[src/rtl/sync_fifo.sv]
// rtl/sync_fifo.sv - single-clock FIFO with wr_ready back-pressure and registered read strobe
module sync_fifo #(
  parameter int DATA_WIDTH = 8,
  parameter int FIFO_DEPTH = 8
) (
  input  logic                  clk,
  input  logic                  reset,
  input  logic                  wr_en,
  input  logic [DATA_WIDTH-1:0] wr_data,
  input  logic                  rd_en,
  output logic                  wr_ready,
  output logic                  rd_val,
  output logic [DATA_WIDTH-1:0] rd_data
);

  localparam int PTR_W = $clog2(FIFO_DEPTH);
  localparam int CNT_W = $clog2(FIFO_DEPTH) + 1;
  localparam logic [PTR_W-1:0] LAST_PTR = PTR_W'(FIFO_DEPTH - 1);
  localparam logic [CNT_W-1:0] FULL_CNT = CNT_W'(FIFO_DEPTH);

  logic [DATA_WIDTH-1:0] mem [FIFO_DEPTH];
  logic [PTR_W-1:0]      wr_ptr;
  logic [PTR_W-1:0]      rd_ptr;
  logic [CNT_W-1:0]      count;
  logic                  full;
  logic                  empty;
  logic                  wr_acc;
  logic                  rd_acc;

  assign full     = (count == FULL_CNT);
  assign empty    = (count == '0);
  assign wr_ready = !full;
  assign wr_acc   = wr_en && !full;
  assign rd_acc   = rd_en && !empty;

  // Storage is deliberately left out of reset; occupancy alone defines validity.
  always_ff @(posedge clk) begin
    if (wr_acc) begin
      mem[wr_ptr] <= wr_data;
    end
  end

  always_ff @(posedge clk or posedge reset) begin
    if (reset) begin
      wr_ptr  <= '0;
      rd_ptr  <= '0;
      count   <= '0;
      rd_val  <= 1'b0;
      rd_data <= '0;
    end else begin
      rd_val <= rd_acc;
      if (wr_acc) begin
        wr_ptr <= (wr_ptr == LAST_PTR) ? '0 : wr_ptr + 1'b1;
      end
      if (rd_acc) begin
        rd_data <= mem[rd_ptr];
        rd_ptr  <= (rd_ptr == LAST_PTR) ? '0 : rd_ptr + 1'b1;
      end
      case ({wr_acc, rd_acc})
        2'b10:   count <= count + 1'b1;
        2'b01:   count <= count - 1'b1;
        default: count <= count;
      endcase
    end
  end

endmodule

[config.mk]
export PLATFORM = ihp-sg13g2
export DESIGN_NAME = sync_fifo
export DESIGN_NICKNAME = d
export VERILOG_FILES = /design/src/rtl/sync_fifo.sv
export SDC_FILE = /design/constraint.sdc
export NUM_CORES = 1
export LEC_CHECK = 0
export BUFFER_PORTS_ARGS = -buffer_cell sg13g2_buf_2
export CORE_ASPECT_RATIO = 2
export CORE_UTILIZATION = 60
export CTS_CLUSTER_SIZE = 7
export DETAILED_ROUTE_END_ITERATION = 8
export PLACE_DENSITY_LB_ADDON = 0.3
export SYNTH_ARGS = -nofsm -noshare
export SYNTH_HDL_FRONTEND = slang
export SYNTH_SLANG_ARGS = --single-unit
[constraint.sdc]
create_clock -name clk -period 1.21 [get_ports clk]
set_input_delay 0.1815 -clock clk [delete_from_list [all_inputs] [get_ports clk]]
set_output_delay 0.1815 -clock clk [all_outputs]
set_load 0.005 [all_outputs]
==> results of run 1 <==
where the power goes:
part / switching [mW] / internal [mW]
sequential: 0.538 / 5.58
clock: 0.879 / 2.01
combinational: 1.28 / 1.83
total: 2.69 / 9.42
routing by layer:
metal / routed length, µm / track usage / part of all wire / vias to the layer above
Metal1: - / - / - / 1376
Metal2: 6660 / 0.217 / 0.58 / 1178
Metal3: 4300 / 0.108 / 0.38 / 62
Metal4: 425 / 0.00570 / 0.037 / 0
Metal5: 0 / 0 / 0 / -
final cells by class:
class | count | share of cell area
clock buffers | 17 | 0.0859
clock inverters | 13 | 0.00811
inverters | 8 | 0.00499
multi-input cells | 203 | 0.313
flip-flops and latches | 83 | 0.466
tie cells | 64 | 0.0532
repair buffers | 60 | 0.0686
registers in the layout, summed over array words and instances (netlist names):
register and cells:
count 4, mem 64, rd_data 8, rd_ptr 3, rd_val 1, wr_ptr 3
worst reg2reg max path, delay by kind of cell, from the launching register on:
kind	cells	stage delay (ns)
DFF	1	0.20
and+or+nand+nor	2	0.35
muxes	1	0.14
AOI/OAI and AO/OA	1	0.16
buffers and inverters	1	0.16
cells in the final DEF, fill, tap and decap left out, drive strengths merged:
master,count
inv,21
dfrbpq,83
nand2b,34
a21o,1
o21ai,43
and3,2
buf,77
or2,2
nand2,15
nor2,5
xnor2,6
a221oi,1
xor2,1
nand3,5
a22oi,1
nor3,2
mux4,8
nand4,2
and4,1
mux2,66
nand3b,2
a21oi,4
nor2b,1
tiehi,64
or3,1
path summary, 6_finish.rpt:
check / from / to / slack (ns) / cells past startpoint
setup / recovery: count[0] / mem[6][2] / 0.10 / 5
min in group asynchronous: reset / rd_val / 0.17 / 2
hold / removal: wr_en / count[3] / 0.14 / 3
setup reg to reg: count[0] / mem[6][2] / 0.10 / 5
max in group asynchronous: reset / wr_ptr[2] / 0.74 / 3
hold reg to reg: rd_data[1] / rd_data[1] / 0.28 / 2
cells by family after synthesis:
group,synth area share
buf+inv,0.0455
simple gates,0.0924
other cells,0.00102
xor+xnor,0.0142
compound gates,0.0659
flops,0.570
mux,0.211
stage by stage:
stage | util | area, µm² | hold WS, ns | instances
6_report | 0.751 | 8730 | 0.138 | 448
4_1_cts | 0.751 | 8730 | 0.117 | 448
3_3_place_gp | 0.681 | 7910 | 0.273 | 418
2_1_floorplan | - | 7590 | 0.270 | 381
5_1_grt | 0.751 | 8730 | 0.123 | 448
3_5_place_dp | 0.681 | 7910 | 0.277 | 418
==> summary.txt, run 1 <==
STA
  – Worst Max-Slew Pin Slew: 0.260 ns
  – Max-fanout violation count: 1
  – Part of the cycle the worst path needs: 0.914
  – Max Clock Freq: 904 MHz
  – Slew Viols, Final: 0
  – Rel. slew slack: 0.896
  – Worst Slack Setup Final: 0.104 ns
  – Setup TNS: 0 ns
  – Final Hold Vio Count: 0
  – Minimum clock period: 1.11 ns
  – Unrepaired setup endpoints after global routing: no
  – Final setup viols: 0
  – Fin Clk Skew: 0.00481 ns

Clock network
  – H-tree depth: 4
  – CTS Sinks: 83
  – Hold_buf cts: 0
  – Post-cts resize count: 0
  – Clock tree from TritonCTS: done
  – Post-CTS Setup Bufs: 0
  – Skew-Pair Late Insertion Delay: 0.29 ns
  – Clock Pin Slew Worst Setup and Hold Paths: 0.03 ns
  – Clk root buf: buf_8
  – TritonCTS Buffers: 17
  – Clock Path Buffers: 2

Place
  – IO Port Bufs: 21
  – GPL Wtd Cong: 0.452
  – Pre-CTS WS: 0.0648 ns
  – HPWL after detailed placement: 8360 µm

Power
  – Pwr dens: 1390 nW/µm²
  – Tot Pwr: 12.1 mW
  – P_leak: 247 nW
  – Worst IR drop on VDD: 13.3 mV

Synthesis
  – Netlist cell types: 30
  – Synth Instances: 318
  – Syn_area_per_cell: 22.4 µm²
  – Share of the synthesized area in the top cell type: 0.570
  – Synth area leaders: dfrbpq_1 57%, mux2_1 17%, o21ai_1 5.5%
  – Yosys reg bits: 83
  – Sequential area share after synthesis: 0.570
  – Yosys warns: 1
  – Leading area contributor after synthesis: dfrbpq_1
  – Synth Flop Type: dfrbpq_1
  – Count leader, synth: dfrbpq_1
  – Cell area after synthesis: 7130 µm²
  – Synth top cells by count: 83 x dfrbpq_1, 66 x mux2_1, 43 x o21ai_1

Worst setup path
  – WS Path Type: reg -> reg
  – CP Capture Type: flip-flop
  – CP delay by family, top: simple AND/OR/NAND/NOR gates
  – Max FO, Critical Path: 8
  – CP startpoint kind: flip-flop
  – Critical Path AT: 1.28 ns
  – CP max-delay cell: nand3_1
  – CP bufs+invs: 1
  – Crit path cell chain: nor3_2, a21oi_2, nand3_1, buf_8, mux2_1
  – Critical path required time: 1.39 ns
  – Crit path largest cell delay: 0.27 ns

Global route
  – Initial antenna violation count: 0
  – Vias in the first global route: 2,703
  – First-pass GRT wire length: 18,000 µm
  – Gr ovfl total: 0
  – Largest net degree at the start of global routing: 17
  – GRT Total Usage: 0.0797

Routing
  – Number of routed nets with antenna violations: 0
  – DR vias: 2,616
  – Vias per inst: 5.84
  – Final WL: 11,400 µm
  – Routed len/inst: 25.4 µm
  – Initial drt markers: 135
  – DRC Markers: 0
  – First drt pass iteration count: 4

Final layout
  – Fillers: 488
  – Share of cells above drive strength 1: 0.132
  – Diode count: 0
  – Fin nets: 449
  – FF/Latch Area: 4070 µm²
  – Layout area overhead: 22.4%
  – Footprint of the multi-input gates: 2730 µm²

Status
  – Status: finished with violations
  – Violated checks: fanout limit

Die
  – Core area: 11,600 µm²
  – Initial Utilization: 0.614
  – Die span in y: 189 µm
  – Ports: 22
  – Die ar.: 21,200 µm²
  – # Taps: 0
  – Rows: 40
  – Chip width: 112 µm

Flow run
  – Max-Cap Viols: 0

Hold path
  – Min-delay worst type: in -> reg
Note: power is estimated with default switching activity, not from simulation.
==> run 2, diff against run 1 <==
--- a/config.mk
+++ b/config.mk
@@ -6,8 +6,10 @@
 export NUM_CORES = 1
 export LEC_CHECK = 0
 export BUFFER_PORTS_ARGS = -buffer_cell sg13g2_buf_2
+export CELL_PAD_IN_SITES_DETAIL_PLACEMENT = 0
+export CELL_PAD_IN_SITES_GLOBAL_PLACEMENT = 2
 export CORE_ASPECT_RATIO = 2
-export CORE_UTILIZATION = 60
+export CORE_UTILIZATION = 44
 export CTS_CLUSTER_SIZE = 7
 export DETAILED_ROUTE_END_ITERATION = 8
 export PLACE_DENSITY_LB_ADDON = 0.3
==> summary.txt, run 2 (same netlist as run 1, synthesis figures left out) <==
Die
  – Ports: 22 (unchanged)
  – Die span in y: 215 µm (was 189 µm)
  – Rows: 47 (was 40)
  – Initial Utilization: 0.450 (was 0.614)
  – Die ar.: 26,900 µm² (was 21,200 µm²)
  – Chip width: 125 µm (was 112 µm)
  – Core area: 15,900 µm² (was 11,600 µm²)
  – # Taps: 0 (unchanged)

STA
  – Fin Clk Skew: 0.00791 ns (was 0.00481 ns)
  – Slew Viols, Final: 0 (unchanged)
  – Minimum clock period: 1.11 ns (about the same)
  – Final setup viols: 0 (unchanged)
  – Worst Max-Slew Pin Slew: 0.271 ns (was 0.260 ns)
  – Part of the cycle the worst path needs: 0.917 (was 0.914)
  – Rel. slew slack: 0.892 (was 0.896)
  – Unrepaired setup endpoints after global routing: no (unchanged)
  – Setup TNS: 0 ns (unchanged)
  – Max Clock Freq: 902 MHz (was 904 MHz)
  – Max-fanout violation count: 1 (unchanged)
  – Final Hold Vio Count: 0 (unchanged)

Final layout
  – FF/Latch Area: 4070 µm² (unchanged)
  – Diode count: 0 (unchanged)
  – Largest regs: mem x64, rd_data x8, count x4 (unchanged)
  – Top reg by flops: mem (unchanged)
  – Footprint of the multi-input gates: 2730 µm² (unchanged)
  – Commonest non-fill, non-tap cell in the layout: dfrbpq_1 (unchanged)
  – Share of cells above drive strength 1: 0.137 (was 0.132)
  – Largest register FFs: 64 (unchanged)
  – Fin nets: 447 (was 449)
  – Most frequent cells in the layout: 83 x dfrbpq_1, 66 x mux2_1, 64 x tiehi (unchanged)
  – Non-filler cells, final: 446 (was 448)
  – Layout area overhead: 21.5% (was 22.4%)
  – Fillers: 873 (was 488)

Global route
  – GRT Total Usage: 0.0633 (was 0.0797)
  – Vias in the first global route: 2,572 (was 2,703)
  – First-pass GRT wire length: 17,500 µm (was 18,000 µm)
  – Initial antenna violation count: 0 (unchanged)
  – Gr ovfl total: 0 (unchanged)
  – Largest net degree at the start of global routing: 17 (unchanged)

Power
  – Worst IR drop on VDD: 11.3 mV (was 13.3 mV)
  – Sequential power share: 0.506 (was 0.505)
  – Net Switching: 2.61 mW (was 2.69 mW)
  – Pwr dens: 1380 nW/µm² (was 1390 nW/µm²)
  – Sw Ratio: 0.218 (was 0.222)
  – Combinational cell fraction of total power: 0.253 (was 0.256)
  – P_leak: 506 nW (was 247 nW)
  – Clock share of power: 0.241 (was 0.238)
  – Internal power: 9.38 mW (was 9.42 mW)

Routing
  – Initial drt markers: 135 (unchanged)
  – First drt pass iteration count: 4 (unchanged)
  – Vias per inst: 5.54 (was 5.84)
  – DRC Markers: 0 (unchanged)
  – DR vias: 2,472 (was 2,616)
  – Number of routed nets with antenna violations: 0 (unchanged)
  – Final WL: 11,200 µm (was 11,400 µm)
  – Routed len/inst: 25.1 µm (was 25.4 µm)

Clock network
  – H-tree depth: 4 (unchanged)
  – Clock Pin Slew Worst Setup and Hold Paths: 0.03 ns (about the same)
  – TritonCTS Buffers: 17 (unchanged)
  – Post-CTS Setup Bufs: 0 (unchanged)
  – Skew-Pair Late Insertion Delay: 0.30 ns (was 0.29 ns)
  – Clk root buf: buf_8 (unchanged)
  – Hold_buf cts: 0 (unchanged)
  – CTS Sinks: 83 (unchanged)
  – Clock tree from TritonCTS: done (unchanged)
  – Clock Path Buffers: 2 (unchanged)

Worst setup path
  – R2R Setup Slk: 0.10 ns (about the same)
  – Crit. Startpoint: count[0] (unchanged)
  – CP Capture Type: flip-flop (unchanged)
  – Max FO, Critical Path: 7 (was 8)
  – WS Path Type: reg -> reg (unchanged)
  – Critical Path AT: 1.28 ns (about the same)
  – CP startpoint kind: flip-flop (unchanged)
  – Worst reg2reg path startpoint: count[0] (unchanged)
  – Critical path required time: 1.38 ns (was 1.39 ns)
  – RR Endpoint: mem[0][4] (was mem[6][2])
  – Worst Reg-to-Reg Cells: 6 (was 5)
  – Crit path to: mem[0][4] (was mem[6][2])

Status
  – Violated checks: fanout limit (unchanged)
  – Status: finished with violations (unchanged)

Hold path
  – Min-delay worst type: in -> reg (unchanged)

Flow run
  – Max-Cap Viols: 0 (unchanged)

Place
  – IO Port Bufs: 21 (unchanged)
  – HPWL after detailed placement: 8480 µm (was 8360 µm)
  – Placed cell count: 416 (was 418)
  – GPL Wtd Cong: 0.453 (was 0.452)
-- run 2: cell count changes in the layout (fill, tap and decap cells not counted) --
cell,before,now
and3_1,2,1
buf_2,28,31
and3_2,0,1
buf_8,7,3
buf_4,2,4
buf_1,24,21
-- run 2: through the flow --
stage / hold WS, ns / setup WS [ns] / area [µm²] / utilization / power, mW
after global routing: 0.118 / 0.000381 / 8670 / 0.546 / 12.6
final: 0.137 / 0.101 / 8670 / 0.546 / 12.0
after floorplan: 0.270 / 0.222 / 7590 / - / 8.38
after global placement: 0.271 / 0.0671 / 7850 / 0.495 / 9.12
after CTS: 0.122 / 0.0638 / 8670 / 0.546 / 12.1
after detailed placement: 0.275 / 0.0525 / 7850 / 0.495 / 9.18
-- run 2: per-layer routing --
layer	routed length (µm)	share of wire	global-route usage
Metal3	4460	0.40	0.0890
Metal5	0	0	0
Metal4	426	0.038	0.00305
Metal2	6320	0.56	0.173
-- run 2: how the worst min path moves through the flow --
stage | from | end | slack, ns | cells past startpoint
6_report | wr_data[0] | mem[5][0] | 0.14 | 2
5_1_grt | wr_data[7] | mem[4][7] | 0.12 | 2
4_1_cts | wr_data[7] | mem[4][7] | 0.12 | 2
3_5_place_dp | rd_data[1] | rd_data[1] | 0.28 | 2
3_3_place_gp | rd_data[4] | rd_data[4] | 0.27 | 2
2_1_floorplan | rd_data[0] | rd_data[0] | 0.27 | 2
-- run 2: layout make-up --
type / count / share of cell area
Inverter: 8 / 0.00503
Clock inverter: 13 / 0.00817
Multi-Input combinational cell: 203 / 0.315
Clock buffer: 17 / 0.0865
Timing Repair Buffer: 58 / 0.0622
Sequential cell: 83 / 0.469
Tie cell: 64 / 0.0536
-- run 2: critical path: stages, from the launching register on --
cell	delay (ns)
dfrbpq_1	0.18
nor3_2	0.14
a21oi_2	0.14
buf_1	0.11
nand3b_1	0.06
buf_1	0.16
mux2_1	0.19
-- run 2: power by group through the flow --
stage / clock network, mW / logic (mW) / registers (mW)
6_report: 2.89 / 3.04 / 6.07
5_1_grt: 3.05 / 3.37 / 6.18
4_1_cts: 2.93 / 3.09 / 6.08
3_5_place_dp: 0 / 3.07 / 6.11
3_3_place_gp: 0 / 3.03 / 6.09
2_1_floorplan: 0 / 2.45 / 5.93
-- run 2: timing repair --
action / CTS / global route
resized for setup: 0 / 1
setup endpoints to repair: 0 / 10
endpoints found under the hold margin: 0 / 0
